This design was run with a modified .lib file in place of the original IHP SG13G2 PDK's. Gate delays, capacitances and power were changed (see the excerpt below), so these are not the results of the original IHP SG13G2. The PDK's .lef, .gds and wire RC files are unchanged.

`config.mk`:
```
export PLATFORM = ihp-sg13g2
export DESIGN_NAME = mgr_stack_down_arbiter
export DESIGN_NICKNAME = d
export VERILOG_FILES = /design/src/rtl/mgr_stack_down_arbiter.sv
export SDC_FILE = /design/constraint.sdc
export NUM_CORES = 1
export LEC_CHECK = 0
export BUFFER_PORTS_ARGS = -buffer_cell sg13g2_buf_4
export CAP_MARGIN = 20
export CORE_MARGIN = 20
export CORE_UTILIZATION = 40
export CTS_CLUSTER_DIAMETER = 200
export DETAILED_ROUTE_END_ITERATION = 10
export LIB_FILES = /design/modified/sg13g2_stdcell_typ_1p20V_25C.lib
export PLACE_DENSITY_LB_ADDON = 0.05
export SLEW_MARGIN = 15
export SYNTH_ARGS = -nofsm -noshare
export SYNTH_HDL_FRONTEND = slang
export SYNTH_SLANG_ARGS = --single-unit
```
`constraint.sdc`:
```
create_clock -name clk -period 3 [get_ports clk]
set_clock_uncertainty 0.15 [all_clocks]
set_input_delay 0.45 -clock clk [delete_from_list [all_inputs] [get_ports clk]]
set_output_delay 0.45 -clock clk [all_outputs]
set_load 0.01 [all_outputs]
```
`src/rtl/mgr_stack_down_arbiter.sv`:
```
// rtl/mgr_stack_down_arbiter.sv - round-robin packet arbiter onto the downstream stack bus
module mgr_stack_down_arbiter #(
  parameter int NUM_MGR  = 4,
  parameter int MGR_ID_W = 2,
  parameter int DATA_W   = 64,
  parameter int OOB_W    = 32,
  parameter int TYPE_W   = 2
) (
  input  logic                        clk,
  input  logic                        reset_poweron,
  input  logic [NUM_MGR-1:0]          mgr__arb__valid,
  input  logic [2*NUM_MGR-1:0]        mgr__arb__cntl,
  input  logic [TYPE_W*NUM_MGR-1:0]   mgr__arb__type,
  input  logic [DATA_W*NUM_MGR-1:0]   mgr__arb__data,
  input  logic [OOB_W*NUM_MGR-1:0]    mgr__arb__oob_data,
  output logic [NUM_MGR-1:0]          arb__mgr__ready,
  output logic                        arb__std__valid,
  output logic [1:0]                  arb__std__cntl,
  output logic [TYPE_W-1:0]           arb__std__type,
  output logic [DATA_W-1:0]           arb__std__data,
  output logic [OOB_W-1:0]            arb__std__oob_data,
  output logic [MGR_ID_W-1:0]         arb__std__mgrId,
  input  logic                        std__arb__ready,
  output logic                        arb__sys__busy,
  output logic                        arb__sys__protocolErr,
  output logic [15:0]                 arb__sys__pktCount
);

  localparam logic [1:0] C_SOM_EOM = 2'b00;
  localparam logic [1:0] C_SOM     = 2'b01;
  localparam logic [1:0] C_MOM     = 2'b10;
  localparam logic [1:0] C_EOM     = 2'b11;

  typedef enum logic {S_IDLE, S_PKT} state_t;

  state_t                r_state;
  logic [MGR_ID_W-1:0]   r_last;
  logic [MGR_ID_W-1:0]   r_owner;
  logic                  r_valid;
  logic [1:0]            r_cntl;
  logic [TYPE_W-1:0]     r_type;
  logic [DATA_W-1:0]     r_data;
  logic [OOB_W-1:0]      r_oob;
  logic [MGR_ID_W-1:0]   r_mgr_id;
  logic                  r_proto_err;
  logic [15:0]           r_pkt_count;

  logic [MGR_ID_W-1:0]   w_sel;
  logic                  w_found;
  logic                  w_grant_valid;
  logic                  w_owner_valid;
  logic                  w_out_free;
  logic                  w_xfer;
  logic                  w_end;
  logic [1:0]            w_sel_cntl;
  logic [TYPE_W-1:0]     w_sel_type;
  logic [DATA_W-1:0]     w_sel_data;
  logic [OOB_W-1:0]      w_sel_oob;

  // Pick the granted manager: the packet owner while a packet is open, else round-robin after r_last
  always_comb begin
    w_sel         = '0;
    w_found       = 1'b0;
    w_grant_valid = 1'b0;
    w_owner_valid = 1'b0;
    for (int i = 0; i < NUM_MGR; i++) begin
      if (MGR_ID_W'(i) == r_owner) w_owner_valid = mgr__arb__valid[i];
    end
    if (r_state == S_PKT) begin
      w_sel         = r_owner;
      w_grant_valid = w_owner_valid;
    end else begin
      // first pass covers indices above the last winner, second pass wraps to the bottom
      for (int i = 0; i < NUM_MGR; i++) begin
        if (!w_found && mgr__arb__valid[i] && (MGR_ID_W'(i) > r_last)) begin
          w_found = 1'b1;
          w_sel   = MGR_ID_W'(i);
        end
      end
      for (int i = 0; i < NUM_MGR; i++) begin
        if (!w_found && mgr__arb__valid[i]) begin
          w_found = 1'b1;
          w_sel   = MGR_ID_W'(i);
        end
      end
      w_grant_valid = |mgr__arb__valid;
    end
  end

  // Route the selected manager's beat fields to the output stage input
  always_comb begin
    w_sel_cntl = '0;
    w_sel_type = '0;
    w_sel_data = '0;
    w_sel_oob  = '0;
    for (int i = 0; i < NUM_MGR; i++) begin
      if (MGR_ID_W'(i) == w_sel) begin
        w_sel_cntl = mgr__arb__cntl[2*i +: 2];
        w_sel_type = mgr__arb__type[TYPE_W*i +: TYPE_W];
        w_sel_data = mgr__arb__data[DATA_W*i +: DATA_W];
        w_sel_oob  = mgr__arb__oob_data[OOB_W*i +: OOB_W];
      end
    end
  end

  // The stage can take a beat when empty or when its beat leaves this cycle; reset blocks all transfers
  assign w_out_free = ~r_valid | std__arb__ready;
  assign w_xfer     = w_grant_valid & w_out_free & ~reset_poweron;
  assign w_end      = (w_sel_cntl == C_SOM_EOM) | (w_sel_cntl == C_EOM);

  // Ready only to the selected manager, so unselected requesters never affect their own ready
  always_comb begin
    arb__mgr__ready = '0;
    for (int i = 0; i < NUM_MGR; i++) begin
      arb__mgr__ready[i] = (MGR_ID_W'(i) == w_sel) & w_out_free & w_grant_valid & ~reset_poweron;
    end
  end

  // Packet FSM, output register, error flag and packet counter
  always_ff @(posedge clk) begin
    if (reset_poweron) begin
      r_state     <= S_IDLE;
      r_last      <= MGR_ID_W'(NUM_MGR - 1);
      r_owner     <= '0;
      r_valid     <= 1'b0;
      r_cntl      <= '0;
      r_type      <= '0;
      r_data      <= '0;
      r_oob       <= '0;
      r_mgr_id    <= '0;
      r_proto_err <= 1'b0;
      r_pkt_count <= '0;
    end else begin
      if (w_out_free) begin
        r_valid <= w_xfer;
        if (w_xfer) begin
          r_cntl   <= w_sel_cntl;
          r_type   <= w_sel_type;
          r_data   <= w_sel_data;
          r_oob    <= w_sel_oob;
          r_mgr_id <= w_sel;
        end
      end
      if (w_xfer) begin
        case (r_state)
          S_IDLE: begin
            // a packet opening with MOM/EOM is flagged but still forwarded
            if (w_sel_cntl == C_MOM || w_sel_cntl == C_EOM) r_proto_err <= 1'b1;
            if (w_end) begin
              r_last      <= w_sel;
              r_pkt_count <= r_pkt_count + 16'd1;
            end else begin
              r_state <= S_PKT;
              r_owner <= w_sel;
            end
          end
          S_PKT: begin
            // a new start inside an open packet is flagged; SOM_EOM still closes it
            if (w_sel_cntl == C_SOM || w_sel_cntl == C_SOM_EOM) r_proto_err <= 1'b1;
            if (w_end) begin
              r_state     <= S_IDLE;
              r_last      <= r_owner;
              r_pkt_count <= r_pkt_count + 16'd1;
            end
          end
        endcase
      end
    end
  end

  assign arb__std__valid       = r_valid;
  assign arb__std__cntl        = r_cntl;
  assign arb__std__type        = r_type;
  assign arb__std__data        = r_data;
  assign arb__std__oob_data    = r_oob;
  assign arb__std__mgrId       = r_mgr_id;
  assign arb__sys__busy        = (r_state == S_PKT);
  assign arb__sys__protocolErr = r_proto_err;
  assign arb__sys__pktCount    = r_pkt_count;

endmodule
```
`ihp-sg13g2_excerpts/config.mk`:
```
# Excerpt of ihp-sg13g2/config.mk
# The design's config.mk overrides what is set with ?=.
export DONT_USE_CELLS += \
sg13g2_lgcp_1 \
sg13g2_sighold \
sg13g2_slgcp_1 \
sg13g2_dfrbp_2
export IO_PLACER_V ?= Metal2
export IO_PLACER_H ?= Metal3
export CORE_MARGIN ?= 17.5
export PLACE_DENSITY ?= 0.65
export MIN_ROUTING_LAYER    ?= Metal2
export MAX_ROUTING_LAYER    ?= Metal5
```
`ihp-sg13g2_excerpts/tech.lef`:
```
# Excerpt of ihp-sg13g2/lef/sg13g2_tech.lef
LAYER Metal1
  TYPE ROUTING ;
  DIRECTION HORIZONTAL ;
  PITCH 0.42 ;
  WIDTH 0.16 ;
END Metal1
LAYER Metal2
  TYPE ROUTING ;
  DIRECTION VERTICAL ;
  PITCH 0.48 ;
  WIDTH 0.20 ;
END Metal2
LAYER Metal3
  TYPE ROUTING ;
  DIRECTION HORIZONTAL ;
  PITCH 0.42 ;
  WIDTH 0.20 ;
END Metal3
LAYER Metal4
  TYPE ROUTING ;
  DIRECTION VERTICAL ;
  PITCH 0.48 ;
  WIDTH 0.20 ;
END Metal4
LAYER Metal5
  TYPE ROUTING ;
  DIRECTION HORIZONTAL ;
  PITCH 0.42 ;
  WIDTH 0.20 ;
END Metal5
# Excerpt of ihp-sg13g2/lef/sg13g2_stdcell.lef
SITE CoreSite
  CLASS CORE ;
  SIZE 0.48 BY 3.78 ;
END CoreSite
```
`ihp-sg13g2_excerpts/setRC.tcl`:
```
# Excerpt of ihp-sg13g2/setRC.tcl
# Resistance in kohm and capacitance in pF, per um of wire. Final timing uses extracted values instead.
set_layer_rc -layer Metal2 -resistance 2.53519E-03 -capacitance 1.69121E-04
set_layer_rc -layer Metal3 -resistance 1.54329E-03 -capacitance 1.82832E-04
set_layer_rc -layer Metal4 -resistance 6.31424E-04 -capacitance 1.66454E-04
set_layer_rc -layer Metal5 -resistance 6.84051E-04 -capacitance 8.57431E-05
set_wire_rc -signal -resistance 2.07259E-03 -capacitance 1.73072E-04
set_wire_rc -clock -resistance 2.48603E-03 -capacitance 1.44812E-04
```
`ihp-sg13g2_excerpts/modified/cells.lib`:
```
/* Modified .lib (not the original IHP SG13G2 values) */
/* Excerpt of the modified library that the flow read. It holds, for a selection of cell families,
   the type with the most instances after synthesis of the first run. Some cells of the worst setup
   path after synthesis of the first run are included. Delay tables are given for some arcs of that
   path, cut to the rows and columns near its slews and loads. Where several tables fit an arc's
   edges, the slowest sets its delay; tables that set no delay on this path are left out. Further
   tables are examples, with their first few index points only. Everything else is left out. */
/* /design/modified/sg13g2_stdcell_typ_1p20V_25C.lib (modified) */
library (sg13g2_stdcell_typ_1p20V_25C) {
  delay_model : table_lookup;
  capacitive_load_unit (1,pf);
  leakage_power_unit : "1pW";
  time_unit : "1ns";
  voltage_unit : "1V";
  nom_voltage : 1.2;
  power_lut_template (POWER_7x7ds1) {
    variable_1 : input_transition_time;
    variable_2 : total_output_net_capacitance;
  }
  lu_table_template (TIMING_DELAY_7x7ds1) {
    variable_1 : input_net_transition;
    variable_2 : total_output_net_capacitance;
  }
  power_lut_template (passive_POWER_7x1ds1) {
    variable_1 : input_transition_time;
  }
  cell (sg13g2_a21oi_1) {
    area : 9.072;
    cell_leakage_power : 53.8042;
    pin (Y) {
      direction : "output";
      function : "!((A1*A2)+B1)";
    }
    pin (A1) {
      direction : "input";
      capacitance : 0.00259197;
      rise_capacitance : 0.00256789;
      fall_capacitance : 0.00261605;
    }
    pin (A2) {
      direction : "input";
      capacitance : 0.00262256;
      rise_capacitance : 0.00266241;
      fall_capacitance : 0.00258272;
    }
    pin (B1) {
      direction : "input";
      capacitance : 0.00247533;
      rise_capacitance : 0.00253597;
      fall_capacitance : 0.0024147;
    }
  }
  cell (sg13g2_a221oi_1) {
    area : 14.5152;
    pin (Y) {
      direction : "output";
      function : "!((A1*A2)+(B1*B2)+C1)";
      timing () {
        related_pin : "B1";
        timing_sense : negative_unate;
        timing_type : combinational;
        when : "(A1 * !A2 * B2 * !C1)";
        cell_fall (TIMING_DELAY_7x7ds1) {
          index_1 ("0.0966, 0.174");
          index_2 ("0.001, 0.0234, 0.039");
          values ( \
            "0.0888205, 0.210297, 0.284906", \
            "0.111906, 0.253253, 0.331722" \
          );
        }
      }
    }
    pin (A1) {
      direction : "input";
      capacitance : 0.00255123;
      rise_capacitance : 0.00252947;
      fall_capacitance : 0.00257299;
    }
    pin (A2) {
      direction : "input";
      capacitance : 0.00258212;
      rise_capacitance : 0.00262365;
      fall_capacitance : 0.0025406;
    }
    pin (B1) {
      direction : "input";
      capacitance : 0.0025151;
      rise_capacitance : 0.00250794;
      fall_capacitance : 0.00252225;
    }
    pin (B2) {
      direction : "input";
      capacitance : 0.00259771;
      rise_capacitance : 0.00265331;
      fall_capacitance : 0.00254211;
    }
    pin (C1) {
      direction : "input";
      capacitance : 0.00245607;
      rise_capacitance : 0.0025227;
      fall_capacitance : 0.00238945;
    }
  }
  cell (sg13g2_and3_1) {
    area : 12.7008;
    cell_leakage_power : 92.3971;
    pin (X) {
      direction : "output";
      function : "(A*B*C)";
      timing () {
        related_pin : "A";
        timing_sense : positive_unate;
        timing_type : combinational;
        cell_rise (TIMING_DELAY_7x7ds1) {
          index_1 ("0.0186, 0.0966");
          index_2 ("0.001, 0.0234");
          values ( \
            "0.0952944, 0.175438", \
            "0.129002, 0.209687" \
          );
        }
      }
    }
    pin (A) {
      direction : "input";
      capacitance : 0.00215536;
      rise_capacitance : 0.00214931;
      fall_capacitance : 0.00216141;
    }
    pin (B) {
      direction : "input";
      capacitance : 0.00213725;
      rise_capacitance : 0.00217305;
      fall_capacitance : 0.00210145;
    }
    pin (C) {
      direction : "input";
      capacitance : 0.00214411;
      rise_capacitance : 0.00219012;
      fall_capacitance : 0.0020981;
    }
  }
  cell (sg13g2_buf_1) {
    area : 7.2576;
    cell_leakage_power : 77.2219;
    pin (X) {
      direction : "output";
      function : "A";
    }
    pin (A) {
      direction : "input";
      capacitance : 0.00255763;
      rise_capacitance : 0.00259078;
      fall_capacitance : 0.00252448;
    }
  }
  cell (sg13g2_buf_4) {
    area : 14.5152;
    pin (X) {
      direction : "output";
      function : "A";
      timing () {
        related_pin : "A";
        timing_sense : positive_unate;
        timing_type : combinational;
        cell_rise (TIMING_DELAY_7x7ds1) {
          index_1 ("0.0186, 0.0966, 0.174, 0.3294");
          index_2 ("0.001, 0.0936");
          values ( \
            "0.0807835, 0.166978", \
            "0.128321, 0.215864", \
            "0.161959, 0.252321", \
            "0.212058, 0.308538" \
          );
        }
        cell_fall (TIMING_DELAY_7x7ds1) {
          index_1 ("0.0186, 0.0966");
          index_2 ("0.001, 0.0936");
          values ( \
            "0.0711868, 0.144376", \
            "0.113823, 0.188163" \
          );
        }
      }
    }
    pin (A) {
      direction : "input";
      capacitance : 0.00418343;
      rise_capacitance : 0.0043609;
      fall_capacitance : 0.00400597;
    }
  }
  cell (sg13g2_dfrbpq_1) {
    area : 48.9888;
    cell_leakage_power : 199.101;
    pin (Q) {
      direction : "output";
      function : "IQ";
      timing () {
        related_pin : "CLK";
        timing_sense : non_unate;
        timing_type : rising_edge;
        cell_rise (TIMING_DELAY_7x7ds1) {
          index_1 ("0.0186, 0.0966");
          index_2 ("0.001, 0.0234");
          values ( \
            "0.284488, 0.403232", \
            "0.352867, 0.472658" \
          );
        }
      }
    }
    pin (CLK) {
      direction : "input";
      capacitance : 0.00293586;
      rise_capacitance : 0.00314751;
      fall_capacitance : 0.00268893;
      internal_power () {
        rise_power (passive_POWER_7x1ds1) {
          index_1 ("0.0186, 0.0966");
          values ( \
            "0.0194424, 0.0187625" \
          );
        }
      }
    }
    pin (D) {
      direction : "input";
      capacitance : 0.0015048;
      rise_capacitance : 0.0014941;
      fall_capacitance : 0.0015155;
    }
    pin (RESET_B) {
      direction : "input";
      capacitance : 0.00539186;
      rise_capacitance : 0.00540239;
      fall_capacitance : 0.00538308;
    }
    ff (IQ,IQN) {
      clear : "RESET_B'";
      clocked_on : "CLK";
      next_state : "D";
    }
  }
  cell (sg13g2_inv_1) {
    area : 5.4432;
    cell_leakage_power : 39.062;
    pin (Y) {
      direction : "output";
      function : "!(A)";
      timing () {
        related_pin : "A";
        timing_sense : negative_unate;
        timing_type : combinational;
        cell_rise (TIMING_DELAY_7x7ds1) {
          index_1 ("0.0186, 0.0966");
          index_2 ("0.001, 0.0234");
          values ( \
            "0.0252946, 0.104423", \
            "0.0489951, 0.156676" \
          );
        }
      }
    }
    pin (A) {
      direction : "input";
      capacitance : 0.00249468;
      rise_capacitance : 0.0025397;
      fall_capacitance : 0.00244967;
    }
  }
  cell (sg13g2_mux2_1) {
    area : 18.144;
    pin (X) {
      direction : "output";
      function : "(!S*A0)+(S*A1)";
      timing () {
        related_pin : "A0";
        timing_sense : positive_unate;
        timing_type : combinational;
        cell_fall (TIMING_DELAY_7x7ds1) {
          index_1 ("0.0186, 0.0966");
          index_2 ("0.001, 0.0234, 0.039");
          values ( \
            "0.17299, 0.305476, 0.372186", \
            "0.229234, 0.363661, 0.430703" \
          );
        }
      }
      timing () {
        related_pin : "S";
        timing_sense : negative_unate;
        timing_type : combinational;
        when : "(A0 * !A1)";
        cell_fall (TIMING_DELAY_7x7ds1) {
          index_1 ("0.174, 0.3294, 0.6408");
          index_2 ("0.001, 0.0234");
          values ( \
            "0.344013, 0.461292", \
            "0.398332, 0.515778", \
            "0.477782, 0.595271" \
          );
        }
      }
    }
    pin (A0) {
      direction : "input";
      capacitance : 0.00228005;
      rise_capacitance : 0.00231487;
      fall_capacitance : 0.00224523;
    }
    pin (A1) {
      direction : "input";
      capacitance : 0.00236538;
      rise_capacitance : 0.00240006;
      fall_capacitance : 0.0023307;
    }
    pin (S) {
      direction : "input";
      capacitance : 0.00414125;
      rise_capacitance : 0.0041792;
      fall_capacitance : 0.0041033;
    }
  }
  cell (sg13g2_mux4_1) {
    area : 38.1024;
    cell_leakage_power : 330.132;
    pin (X) {
      direction : "output";
      function : "(A0*(!S0*!S1))+(A1*(S0*!S1))+(A2*(!S0*S1))+(A3*(S0*S1))";
      internal_power () {
        related_pin : "S1";
        rise_power (POWER_7x7ds1) {
          index_1 ("0.0186, 0.0966, 0.174");
          index_2 ("0.001, 0.0234, 0.039");
          values ( \
            "0.0110803, 0.0115261, 0.0115942", \
            "0.0115175, 0.0120575, 0.0120929", \
            "0.0119227, 0.0123311, 0.0124384" \
          );
        }
      }
    }
    pin (A0) {
      direction : "input";
      capacitance : 0.00228157;
      rise_capacitance : 0.00231722;
      fall_capacitance : 0.00224591;
    }
    pin (A1) {
      direction : "input";
      capacitance : 0.00226299;
      rise_capacitance : 0.00229645;
      fall_capacitance : 0.00222953;
    }
    pin (A2) {
      direction : "input";
      capacitance : 0.00228046;
      rise_capacitance : 0.0023147;
      fall_capacitance : 0.00224623;
    }
    pin (A3) {
      direction : "input";
      capacitance : 0.0023311;
      rise_capacitance : 0.00236438;
      fall_capacitance : 0.00229782;
    }
    pin (S0) {
      direction : "input";
      capacitance : 0.006764;
      rise_capacitance : 0.00806114;
      fall_capacitance : 0.00546686;
    }
    pin (S1) {
      direction : "input";
      capacitance : 0.0041148;
      rise_capacitance : 0.00416011;
      fall_capacitance : 0.0040695;
    }
  }
  cell (sg13g2_nand2_1) {
    area : 7.2576;
    cell_leakage_power : 44.6851;
    pin (Y) {
      direction : "output";
      function : "!(A*B)";
      timing () {
        related_pin : "A";
        timing_sense : negative_unate;
        timing_type : combinational;
        cell_rise (TIMING_DELAY_7x7ds1) {
          index_1 ("0.0186, 0.0966, 0.174");
          index_2 ("0.001, 0.0234, 0.039");
          values ( \
            "0.0231724, 0.0885975, 0.132698", \
            "0.0445797, 0.132103, 0.177777", \
            "0.0552629, 0.166574, 0.217703" \
          );
        }
      }
    }
    pin (A) {
      direction : "input";
      capacitance : 0.00346312;
      rise_capacitance : 0.00351317;
      fall_capacitance : 0.00341306;
    }
    pin (B) {
      direction : "input";
      capacitance : 0.00357374;
      rise_capacitance : 0.00371524;
      fall_capacitance : 0.00343224;
    }
  }
  cell (sg13g2_nor2_1) {
    area : 7.2576;
    cell_leakage_power : 31.5109;
    pin (Y) {
      direction : "output";
      function : "!(A+B)";
    }
    pin (A) {
      direction : "input";
      capacitance : 0.0035576;
      rise_capacitance : 0.00352425;
      fall_capacitance : 0.00359094;
    }
    pin (B) {
      direction : "input";
      capacitance : 0.0034153;
      rise_capacitance : 0.00350154;
      fall_capacitance : 0.00332905;
    }
  }
  cell (sg13g2_nor2b_1) {
    area : 9.072;
    pin (Y) {
      direction : "output";
      function : "!(A+!B_N)";
      timing () {
        related_pin : "B_N";
        timing_sense : positive_unate;
        timing_type : combinational;
        cell_rise (TIMING_DELAY_7x7ds1) {
          index_1 ("0.0186, 0.0966");
          index_2 ("0.001, 0.0234, 0.039");
          values ( \
            "0.130841, 0.369822, 0.533249", \
            "0.191881, 0.431313, 0.595242" \
          );
        }
      }
    }
    pin (A) {
      direction : "input";
      capacitance : 0.00342047;
      rise_capacitance : 0.00350693;
      fall_capacitance : 0.00333401;
    }
    pin (B_N) {
      direction : "input";
      capacitance : 0.00265114;
      rise_capacitance : 0.00268647;
      fall_capacitance : 0.00261582;
    }
  }
  cell (sg13g2_nor4_2) {
    area : 21.7728;
    pin (Y) {
      direction : "output";
      function : "!(A+B+C+D)";
      timing () {
        related_pin : "B";
        timing_sense : negative_unate;
        timing_type : combinational;
        cell_rise (TIMING_DELAY_7x7ds1) {
          index_1 ("0.0186, 0.0966");
          index_2 ("0.001, 0.0468");
          values ( \
            "0.193652, 0.6938", \
            "0.239825, 0.742393" \
          );
        }
      }
    }
    pin (A) {
      direction : "input";
      capacitance : 0.00673789;
      rise_capacitance : 0.00666005;
      fall_capacitance : 0.00681572;
    }
    pin (B) {
      direction : "input";
      capacitance : 0.00668908;
      rise_capacitance : 0.00666878;
      fall_capacitance : 0.00670936;
    }
    pin (C) {
      direction : "input";
      capacitance : 0.00663631;
      rise_capacitance : 0.00666918;
      fall_capacitance : 0.00660344;
    }
    pin (D) {
      direction : "input";
      capacitance : 0.00647474;
      rise_capacitance : 0.00669086;
      fall_capacitance : 0.00625863;
    }
  }
  cell (sg13g2_o21ai_1) {
    area : 9.072;
    cell_leakage_power : 72.1848;
    pin (Y) {
      direction : "output";
      function : "!((A1+A2)*B1)";
      timing () {
        related_pin : "A1";
        timing_sense : negative_unate;
        timing_type : combinational;
        cell_rise (TIMING_DELAY_7x7ds1) {
          index_1 ("0.0186, 0.0966");
          index_2 ("0.001, 0.0234");
          values ( \
            "0.0842203, 0.28177", \
            "0.120139, 0.3226" \
          );
        }
      }
      internal_power () {
        related_pin : "B1";
        rise_power (POWER_7x7ds1) {
          index_1 ("0.0186, 0.0966");
          index_2 ("0.001, 0.0234, 0.039");
          values ( \
            "0.00246838, 0.00321691, 0.0032058", \
            "0.00224484, 0.0028729, 0.0029297" \
          );
        }
      }
    }
    pin (A1) {
      direction : "input";
      capacitance : 0.00397843;
      rise_capacitance : 0.00408773;
      fall_capacitance : 0.00386913;
    }
    pin (A2) {
      direction : "input";
      capacitance : 0.00394191;
      rise_capacitance : 0.0041625;
      fall_capacitance : 0.00372132;
    }
    pin (B1) {
      direction : "input";
      capacitance : 0.00378736;
      rise_capacitance : 0.00389355;
      fall_capacitance : 0.00368118;
    }
  }
  cell (sg13g2_or3_1) {
    area : 12.7008;
    cell_leakage_power : 47.55;
    pin (X) {
      direction : "output";
      function : "(A+B+C)";
      timing () {
        related_pin : "A";
        timing_sense : positive_unate;
        timing_type : combinational;
        cell_rise (TIMING_DELAY_7x7ds1) {
          index_1 ("0.0186, 0.0966");
          index_2 ("0.001, 0.0234");
          values ( \
            "0.10329, 0.211515", \
            "0.168707, 0.277563" \
          );
        }
      }
    }
    pin (A) {
      direction : "input";
      capacitance : 0.00300931;
      rise_capacitance : 0.00302158;
      fall_capacitance : 0.00299705;
    }
    pin (B) {
      direction : "input";
      capacitance : 0.00293205;
      rise_capacitance : 0.00297468;
      fall_capacitance : 0.00288942;
    }
    pin (C) {
      direction : "input";
      capacitance : 0.00278757;
      rise_capacitance : 0.00289929;
      fall_capacitance : 0.00267586;
    }
  }
  cell (sg13g2_tiehi) {
    area : 7.2576;
    cell_leakage_power : 23.2264;
    pin (L_HI) {
      direction : "output";
      function : "1";
    }
  }
  cell (sg13g2_xor2_1) {
    area : 14.5152;
    cell_leakage_power : 110.89;
    pin (X) {
      direction : "output";
      function : "(A^B)";
      timing () {
        related_pin : "A";
        timing_sense : non_unate;
        timing_type : combinational;
        cell_rise (TIMING_DELAY_7x7ds1) {
          index_1 ("0.0186, 0.0966, 0.174");
          index_2 ("0.001, 0.0234");
          values ( \
            "0.071646, 0.232614", \
            "0.106554, 0.272996", \
            "0.127917, 0.306989" \
          );
        }
      }
    }
    pin (A) {
      direction : "input";
      capacitance : 0.00471112;
      rise_capacitance : 0.00476719;
      fall_capacitance : 0.00465504;
    }
    pin (B) {
      direction : "input";
      capacitance : 0.0042112;
      rise_capacitance : 0.00427775;
      fall_capacitance : 0.00414465;
    }
  }
}
```
# results with the modified .lib
### The excerpt's cells in the synthesized netlist of the first run

Instances and area
* dfrbpq_1: number 125, total area 6123.6 um2
* o21ai_1: number 115, total area 1043.3 um2
* nand2_1: number 110, total area 798.3 um2
* mux4_1: number 100, total area 3810.2 um2
* buf_1: number 53, total area 384.7 um2
* nor2_1: number 19, total area 137.9 um2
* nor2b_1: number 16, total area 145.2 um2
* mux2_1: number 14, total area 254.0 um2
* a21oi_1: number 11, total area 99.8 um2
* inv_1: number 8, total area 43.5 um2
* or3_1: number 6, total area 76.2 um2
* nor4_2: number 5, total area 108.9 um2
* buf_4: number 4, total area 58.1 um2
* xor2_1: number 4, total area 58.1 um2
* and3_1: number 2, total area 25.4 um2
* a221oi_1: number 1, total area 14.5 um2
* tiehi: number 1, total area 7.3 um2
* types not in the excerpt (16): number 153, total area 1513.2 um2
* total: number 747, total area 14702.0 um2

### Worst setup path after synthesis of the first run, arc by arc

Ideal clock, no wire load.

* kind: in2reg
* input arrival: 0.4500 ns

Arc by arc
* nor2b_1: pins B_N->Y, transitions rise->rise, slew at the input 0.0000 ns, load capacitance 0.0050 pF, cell delay 0.1594 ns, output arrival 0.6094 ns
* a221oi_1: pins B1->Y, transitions rise->fall, slew at the input 0.1126 ns, load capacitance 0.0059 pF, cell delay 0.1211 ns, output arrival 0.7305 ns
* a22oi_1: pins B1->Y, transitions fall->rise, slew at the input 0.0993 ns, load capacitance 0.0044 pF, cell delay 0.1254 ns, output arrival 0.8559 ns
* buf_4: pins A->X, transitions rise->rise, slew at the input 0.1000 ns, load capacitance 0.0264 pF, cell delay 0.1539 ns, output arrival 1.0098 ns
* mux2_2: pins S->X, transitions rise->fall, slew at the input 0.0526 ns, load capacitance 0.0086 pF, cell delay 0.3337 ns, output arrival 1.3435 ns
* mux2_1: pins A0->X, transitions fall->fall, slew at the input 0.0804 ns, load capacitance 0.0040 pF, cell delay 0.2355 ns, output arrival 1.5790 ns
* buf_4: pins A->X, transitions fall->fall, slew at the input 0.0700 ns, load capacitance 0.0531 pF, cell delay 0.1409 ns, output arrival 1.7199 ns
* nor4_2: pins B->Y, transitions fall->rise, slew at the input 0.0631 ns, load capacitance 0.0042 pF, cell delay 0.2548 ns, output arrival 1.9747 ns
* mux2_1: pins S->X, transitions rise->fall, slew at the input 0.2287 ns, load capacitance 0.0015 pF, cell delay 0.3658 ns, output arrival 2.3405 ns

* data arrival time: 2.3405 ns
* required time: 2.6111 ns
* path slack: 0.2706 ns

# results with the modified .lib
==> results of run 1 <==
==> registers in the layout, indices dropped and copies added, names as in the netlist, 2 cells and up <==
name / cells
arb__std__cntl: 2
arb__sys__pktCount: 16
arb__std__type: 2
arb__std__mgrId: 2
arb__std__data: 64
arb__std__oob_data: 32
r_last: 2
r_owner: 2
==> final cells by class <==
cell class | count | area share (%)
tie | 125 | 3.578
clock buffer | 52 | 6.040
multi-input combinational | 540 | 31.26
inverter | 8 | 0.1717
timing repair buffer | 659 | 34.79
sequential | 125 | 24.17
==> kinds of logic after synthesis <==
logic type	count (synthesis)	synth area share, %
flops	125	41.65
mux	116	27.92
xor+xnor	5	0.4936
other cells	1	0.04936
buf+inv	81	4.492
compound gates	129	8.034
simple gates	290	17.36
==> per-stage QoR <==
step	instances	setup TNS (ns)	setup slack, ns
2_1_floorplan	871	0	0.2706
3_3_place_gp	1451	0	0.07906
3_5_place_dp	1451	-0.02382	-0.02382
4_1_cts	1505	0	0.009179
5_1_grt	1509	-0.01341	-0.01341
6_report	1509	0	0.1662
==> worst min-delay path, delay by kind of cell <==
kind	cells	cell delay, ns
buf+inv	1	0.09
simple gates	1	0.08
compound gates	1	0.05
==> cells in the mapped netlist <==
| library cell | number |
|---|---|
| a21oi_1 | 11 |
| and4_1 | 1 |
| or2_1 | 3 |
| and2_1 | 2 |
| buf_4 | 4 |
| or4_1 | 2 |
| nor2_1 | 19 |
| nor4_1 | 2 |
| tiehi | 1 |
| nand2_1 | 110 |
| a22oi_1 | 1 |
| mux2_1 | 14 |
| a221oi_1 | 1 |
| nor3_2 | 5 |
| inv_1 | 8 |
| dfrbpq_1 | 125 |
| xor2_1 | 4 |
| o21ai_1 | 115 |
| nor2b_1 | 16 |
| nor4_2 | 5 |
| nand3_1 | 6 |
| a21o_1 | 1 |
| buf_1 | 53 |
| mux4_1 | 100 |
| or3_1 | 6 |
| nand2b_1 | 104 |
| xnor2_1 | 1 |
| nand4_1 | 4 |
| mux2_2 | 2 |
| buf_8 | 2 |
| buf_2 | 14 |
| and3_1 | 2 |
| nor3_1 | 3 |
==> layer usage <==
layer	global-route usage (%)	routed length, µm	up-vias
Metal5	0	0	-
Metal2	28.15	25840	3582
Metal3	20.63	23480	52
Metal4	0.1536	622	0
Metal1	-	-	4307
==> repair_timing <==
action,4_1_cts,5_1_grt
endpoints found under the setup margin,3,7
pin swaps,1,2
gates resized for setup,1,11
setup buffers,2,4
==> power breakdown <==
part / switching [µW] / total, µW / internal, µW
logic: 940 / 2870 / 1930
clock network: 678 / 2430 / 1750
registers: 151 / 4930 / 4770
total: 1770 / 10200 / 8450
==> how the worst max path moves through the flow <==
| stage | from | to | slack (ns) |
|---|---|---|---|
| global placement | mgr__arb__valid[1] | arb__sys__pktCount[12] | 0.08 |
| detailed placement | mgr__arb__valid[1] | arb__sys__pktCount[9] | -0.02 |
| CTS | r_last[1] | arb__mgr__ready[2] | 0.009 |
| global route | r_last[1] | arb__mgr__ready[0] | -0.01 |
| finish | r_last[0] | arb__mgr__ready[2] | 0.17 |
| floorplan | mgr__arb__valid[1] | arb__sys__pktCount[15] | 0.27 |
==> flow_metrics.tcl, run 1 <==
set metrics [dict create \
    status "complete, but fails checks" \
    violations "max-fanout violations" \
    slew_violations 0 \
    final_nets 1915 \
    relSlewSlack_pct 82.48 \
    tap_cells 0 \
    io_pins 532 \
    min_to "arb__sys__protocolErr" \
    overflow 0 \
    ys_seq_elements 125 \
    drc_errors 0 \
    place_congestion 0.6751 \
    slowest_delay_ns 0.42 \
    drive_gt1_share_pct 41.82 \
    multi_input_area_um2 7925 \
    die-width_um 231.7 \
    synth_top_cell_by_area "dfrbpq_1" \
    timing.rr.start "r_last[0]" \
    drv_fanout 1 \
    clockBufferDepth 3 \
    antenna_found_initial 0 \
    design_area_um2 25350 \
    crit_chain "inv_1 > a221oi_1 > a22oi_1 > buf_2 > inv_1 > buf_8 > buf_4 > and3_1 > buf_4" \
    synth.avg_cell_area_um2 19.68 \
    rr_endpoint "arb__sys__pktCount[9]" \
    path_buf_inv 6 \
    mostFrequentLayoutCells "buf_4, tiehi, dfrbpq_1, o21ai_1, nand2_1" \
    dieHeight_um 231.7 \
    hold_buffers 0 \
    peakVddDrop_mv 9.230 \
    ys_top_cells_by_area "dfrbpq_1, mux4_1, o21ai_1" \
    r2r_slack_ns 0.20 \
    yosysWarningCount 1 \
    setup_violations 0 \
    syn_area_um2 14700 \
    initial_core_util_pct 40.62 \
    synth_cells 747 \
    yosysTopAreaCellShare_pct 41.65 \
    avgRoutedWirePerCell_um 33.09 \
    dp_hpwl_um 43910 \
    crit_slowest_cell "dfrbpq_1" \
    die-area_um2 53690 \
    grt_max_degree 17 \
    grt_usage_pct 12.04 \
    grt_pass1_vias 8869 \
    p_per_area_nw_per_um2 403.0 \
    post_dp_cell_area_um2 23730 \
    hp-start "reset_poweron" \
    cp-start-kind "register" \
    synth_cell_types 33 \
    fin_crit_sh_pct 94.46 \
    hold_violations 0 \
    worstSetupPathDepth 9 \
    min_period_ns 2.834 \
    worstPathArrival_ns 2.23 \
    cts_sinks 125 \
    crit_path_max_fanout 8 \
    clock-root-buffer "buf_8" \
    seq_area_frac_synth_pct 41.65 \
    area_growth_pct 72.45 \
    critPathKind "reg -> out" \
    worst_pin_slew_ns 0.4393 \
    cts_buffers 49 \
    final_common_cell "buf_4" \
    dr.pass1.iters 4 \
    h-tree-depth 5 \
    whs_ns 0.1397 \
    drt_iter0_drc 356 \
    cap_violations 0 \
    rr_worst_depth 9 \
    vias_per_cell 5.262 \
    min_path_cells 3 \
    hp-class "in -> reg" \
    critical_path.top_delay_family "buffers and inverters" \
    fin_util_pct 70.05 \
    antenna_cells 0 \
    p_leak_uw 0.4715 \
    cp-end-kind "primary output" \
    portBuffers 531 \
    rows 50 \
    clk_pin_slew_ns 0.03 \
    worst_ep_required_time_ns 2.40 \
    clkLatencyLatePin_ns 0.45 \
    total_power_uw 10220 \
    num_vias 7941 \
    postRouteAntennaNets 0 \
    regArea_um2 6127 \
    core_area_um2 36200 \
    grt_pass1_wl_um 71380 \
    cts_tree "built" \
    drt-total-wl_um 49940 \
    fmax_ghz 0.3529 \
    fillers 1621 \
]
Note: power is estimated with default switching activity, not from simulation.
==> inputs of run 2 (changes only) <==
- CELL_PAD_IN_SITES_DETAIL_PLACEMENT: unset -> 2
- CELL_PAD_IN_SITES_GLOBAL_PLACEMENT: unset -> 2
- CORE_ASPECT_RATIO: unset -> 0.5
- CORE_UTILIZATION: 40 -> 29
# results with the modified .lib
==> flow_metrics.tcl, run 2 (synthesis gave the netlist of run 1 again) <==
set metrics [dict create \
    status "complete, but fails checks" \
    violations "max-fanout violations" \
    cp-end-kind "primary output" \
    r2r_slack_ns 0.16 \
    drv_fanout 1 \
    hp-start "reset_poweron" \
    fmax_ghz 0.3504 \
    grtUsagemetal3_pct 13.60 \
    largest_reg_flops 64 \
    seq_power_share_pct 43.6 \
    critPathKind "reg -> out" \
    cap_violations 0 \
    postRouteAntennaNets 0 \
    power_switching_uw 1981 \
    dp_hpwl_um 47820 \
    hold_violations 0 \
    grt_max_degree 17 \
    fin_tns_setup_ns 0 \
    hold_buffers 0 \
    antenna_cells 0 \
    whs_ns 0.2233 \
    rows 41 \
    grt_pass1_vias 9165 \
    dr.pass1.iters 4 \
    relSlewSlack_pct 80.60 \
    cts_sinks 125 \
    clk_pin_slew_ns 0.02 \
    rr_worst_depth 10 \
    p_int_uw 9325 \
    regArea_um2 6129 \
    cts_tree "built" \
    h-tree-depth 5 \
    die-width_um 358.4 \
    drive_gt1_share_pct 42.89 \
    area_growth_pct 78.32 \
    clkLatencyLatePin_ns 0.35 \
    overflow 0 \
    drt_iter0_drc 207 \
    antenna_found_initial 0 \
    hp-class "in -> reg" \
    drt-total-wl_um 55540 \
    num_vias 7867 \
    final_common_cell "buf_4" \
    cts_buffers 49 \
    vias_per_cell 5.206 \
    critical_path.top_delay_family "buffers and inverters" \
    min_path_cells 2 \
    worst_pin_slew_ns 0.4864 \
    place_congestion 0.6220 \
    min_to "arb__std__valid" \
    dieHeight_um 199.2 \
    top_usage_layer "Metal2" \
    clock-root-buffer "buf_16" \
    worst_ep_required_time_ns 2.40 \
    path_buf_inv 5 \
    worstPathArrival_ns 2.25 \
    min_period_ns 2.853 \
    slew_violations 0 \
    slowest_delay_ns 0.40 \
    final_nets 1917 \
    fin_crit_sh_pct 95.12 \
    setup_violations 0 \
    grt_pass1_wl_um 78090 \
    clockBufferDepth 3 \
    p_sw_share_pct 17.52 \
    p_leak_uw 0.7767 \
    crit_chain "nor2b_1 > o21ai_1 > a21oi_1 > o21ai_1 > buf_4 > buf_8 > buf_8 > buf_2 > and3_1 > buf_4" \
    die-area_um2 71400 \
    comb_power_share_pct 25.9 \
    fillers 2932 \
    clock_power_share_pct 30.5 \
    io_pins 532 \
    timing.rr.start "r_last[1]" \
    multi_input_area_um2 7923 \
    mostFrequentLayoutCells "buf_4, tiehi, dfrbpq_1, o21ai_1, nand2_1" \
    grt_usage_pct 9.943 \
    metal2_usage_pct 27.77 \
    crit_path_max_fanout 8 \
    p_per_area_nw_per_um2 431.3 \
    drc_errors 0 \
    portBuffers 531 \
    initial_core_util_pct 29.81 \
    rr_endpoint "arb__sys__pktCount[14]" \
    crit_slowest_cell "dfrbpq_2" \
    grt_use_metal4_pct 0 \
    tap_cells 0 \
    peakVddDrop_mv 27.80 \
    cp-start-kind "register" \
    core_area_um2 49320 \
    avgRoutedWirePerCell_um 36.76 \
]
run 2: cell type report:
class | instances | share of cell area, %
Inverter | 8 | 0.1661
Timing Repair Buffer | 661 | 34.19
Tie cell | 125 | 3.460
Multi-Input combinational cell | 540 | 30.22
Sequential cell | 125 | 23.38
Clock buffer | 52 | 8.582
run 2: power by group through the flow:
| stage | clock [µW] | combinational (µW) | sequential [µW] |
|---|---|---|---|
| global route | 3580 | 3110 | 4960 |
| floorplan | 0 | 1700 | 4980 |
| CTS | 3490 | 2950 | 4930 |
| global placement | 0 | 2900 | 4940 |
| finish | 3450 | 2930 | 4930 |
| detailed placement | 0 | 2940 | 4960 |
run 2: repair_timing:
action / CTS / global route
setup buffers: 2 / 6
gates cloned: 0 / 0
setup endpoints to repair: 6 / 9
pin swaps: 2 / 4
resized for setup: 3 / 9
run 2: how the worst max path moves through the flow:
| stage | start | end | slack [ns] | depth (start not counted) |
|---|---|---|---|---|
| floorplan | mgr__arb__valid[1] | arb__sys__pktCount[15] | 0.27 | 9 |
| CTS | r_owner[0] | arb__mgr__ready[0] | 0.02 | 7 |
| global placement | mgr__arb__valid[1] | arb__sys__pktCount[14] | 0.03 | 10 |
| detailed placement | mgr__arb__valid[1] | arb__sys__pktCount[14] | -0.17 | 10 |
| global route | r_last[1] | arb__mgr__ready[2] | -0.01 | 10 |
| finish | r_last[1] | arb__mgr__ready[2] | 0.15 | 10 |
run 2: worst register-to-register path, stage delays in order, from the launching register on:
cell,delay (ns)
dfrbpq_2,0.40
nor2b_2,0.15
a221oi_1,0.14
a22oi_1,0.17
buf_2,0.14
mux2_2,0.35
mux2_1,0.26
buf_4,0.15
buf_1,0.15
nor3_2,0.18
mux2_1,0.36
run 2: per-stage QoR:
stage	utilization (%)	std cells	instance area [µm²]	power, µW	setup WS [ns]
global placement	48.38	1450	23860	7842	0.02628
CTS	53.00	1505	26140	11370	0.01633
finish	53.15	1511	26220	11310	0.1465
global route	53.15	1511	26220	11650	-0.009935
floorplan	-	871	15600	6672	0.2706
detailed placement	48.39	1451	23870	7896	-0.1744
run 2: layer usage:
| layer | routed length [µm] | up-vias | part of all wire [%] |
|---|---|---|---|
| Metal1 | - | 4328 | - |
| Metal5 | 0 | - | 0 |
| Metal2 | 34550 | 3498 | 62 |
| Metal4 | 525 | 0 | 0.95 |
| Metal3 | 20470 | 41 | 37 |
==> inputs of run 3 (changes only) <==
- ABC_AREA: unset -> 1
- CORE_UTILIZATION: 29 -> 26
# results with the modified .lib
==> flow_metrics.tcl, run 3 <==
set metrics [dict create \
    fin_util_pct 46.31 \
    min_period_ns 2.693 \
    worstPathArrival_ns 2.09 \
    place_congestion 0.5540 \
    avgRoutedWirePerCell_um 32.83 \
    vias_per_cell 5.297 \
    rows 44 \
    synth.avg_cell_area_um2 12.57 \
    synth_top_cell_by_area "dfrbpq_1" \
    postCtsSetupBuffers 0 \
    fillers 3891 \
    clock-root-buffer "buf_16" \
    critPathKind "reg -> out" \
    setup_violations 0 \
    crit_path_max_fanout 7 \
    worst_ep_required_time_ns 2.40 \
    yosysMostFrequentCell "nand2_1" \
    final_nets 2383 \
    h-tree-depth 5 \
    crit_chain "o21ai_1 > a21oi_1 > nand3b_1 > nand2_2 > inv_2 > buf_1 > buf_2 > nand2_1 > inv_1 > buf_4" \
    antenna_found_initial 0 \
    synth_cells 1214 \
    cts_sinks 125 \
    io_pins 532 \
    grt_pass1_wl_um 94100 \
    core_area_um2 56920 \
    drv_fanout 1 \
    num_vias 10470 \
    post_dp_cell_area_um2 24110 \
    cts_resized 0 \
    slew_violations 0 \
    cp-start-kind "register" \
    area_growth_pct 72.71 \
    p_per_area_nw_per_um2 500.3 \
    mostFrequentLayoutCells "buf_4, nand2_1, inv_1, dfrbpq_1, tiehi" \
    grt_usage_pct 10.32 \
    violations "max-fanout violations" \
    place_ws_ns 0.2786 \
    overflow 0 \
    hold_violations 0 \
    drt-total-wl_um 64910 \
    initial_core_util_pct 26.81 \
    synth_cell_types 23 \
    clk_pin_slew_ns 0.02 \
    clkLatencyLatePin_ns 0.36 \
    grt_pass1_vias 11430 \
    rsz0062_at_grt "no" \
    fmax_ghz 0.3714 \
    cap_violations 0 \
    tap_cells 0 \
    relSlewSlack_pct 87.70 \
    ys_top_cells_by_count "nand2_1, inv_1, dfrbpq_1" \
    clockBufferDepth 3 \
    drc_errors 0 \
    cp-end-kind "primary output" \
    dr.pass1.iters 4 \
    largest_reg_flops 64 \
    die-area_um2 80860 \
    die-width_um 382.6 \
    grt_max_degree 17 \
    dieHeight_um 211.3 \
    syn_area_um2 15260 \
    hp-class "in -> reg" \
    portBuffers 531 \
    synth-main-ff-cell "dfrbpq_1" \
    ys_top_cells_by_area "dfrbpq_1, nand2_1, nand4_1" \
    drive_gt1_share_pct 33.49 \
    cts_buffers 49 \
    r2r_slack_ns 0.38 \
    antenna_cells 0 \
    fin_tns_setup_ns 0 \
    ys_seq_elements 125 \
    status "complete, but fails checks" \
    hold_buffers 0 \
    drt_iter0_drc 493 \
    total_power_uw 13190 \
    worst_pin_slew_ns 0.3084 \
    yosysTopAreaCellShare_pct 40.12 \
    slowest_delay_ns 0.47 \
    crit_slowest_cell "dfrbpq_1" \
    design_area_um2 26360 \
    final_common_cell "buf_4" \
    p_leak_uw 0.9258 \
    seq_area_frac_synth_pct 40.12 \
    yosysWarningCount 1 \
    finalWorstSetupSlack_ns 0.3073 \
    fin_crit_sh_pct 89.76 \
    dp_hpwl_um 56350 \
    postRouteAntennaNets 0 \
    peakVddDrop_mv 19.64 \
    cts_tree "built" \
]
## run 3: cell families after synthesis
| group | count (synthesis) | share of synthesized area [%] |
|---|---|---|
| AOI/OAI and AO/OA | 234 | 14.49 |
| other | 1 | 0.04755 |
| xor gates and xnor gates | 13 | 1.236 |
| and+or+nand+nor | 611 | 32.49 |
| DFF | 125 | 40.12 |
| buffers and inverters | 230 | 11.61 |
## run 3: stage by stage
stage / hold WS (ns) / cells
2_1_floorplan: 0.3115 / 1338
3_3_place_gp: 0.3386 / 1925
3_5_place_dp: 0.3498 / 1925
4_1_cts: 0.08815 / 1977
5_1_grt: 0.07597 / 1977
6_report: 0.1390 / 1977
## run 3: layout make-up
cell class	count	area [µm²]	share of cell area, %
multi-input cells	858	7359	27.92
clock buffers	52	2250	8.535
tie cells	125	907.2	3.442
flip-flops and latches	125	6124	23.23
repair buffers	675	8898	33.76
inverters	142	821.9	3.118
## run 3: path summary, 6_finish.rpt
| path | start | endpoint | cells after the start |
|---|---|---|---|
| worst max-delay path | r_owner[1] | arb__mgr__ready[1] | 10 |
| worst min-delay path | reset_poweron | arb__sys__pktCount[13] | 2 |
| worst max register to register | r_last[1] | arb__sys__pktCount[1] | 16 |
| worst min register to register | arb__sys__protocolErr | arb__sys__protocolErr | 2 |
## run 3: where the power goes
group | switching, µW | internal [µW]
clock | 859 | 2590
combinational | 2510 | 2070
sequential | 193 | 4950
## run 3: worst max-delay path, delay by kind of cell, from the launching register on
kind                   cells  cell delay, ns
AO/OA/AOI/OAI              2            0.27
buffers and inverters      5            0.68
AND/OR/NAND/NOR            3            0.32
flip-flops                 1            0.47
## run 3: per-layer routing
metal | track usage [%] | wire length (µm) | vias to the layer above | part of all wire (%)
Metal3 | 11.05 | 19100 | 115 | 29
Metal4 | 0.1158 | 998 | 0 | 1.5
Metal2 | 32.56 | 44810 | 4916 | 69
Metal5 | 0 | 0 | - | 0
Metal1 | - | - | 5442 | -
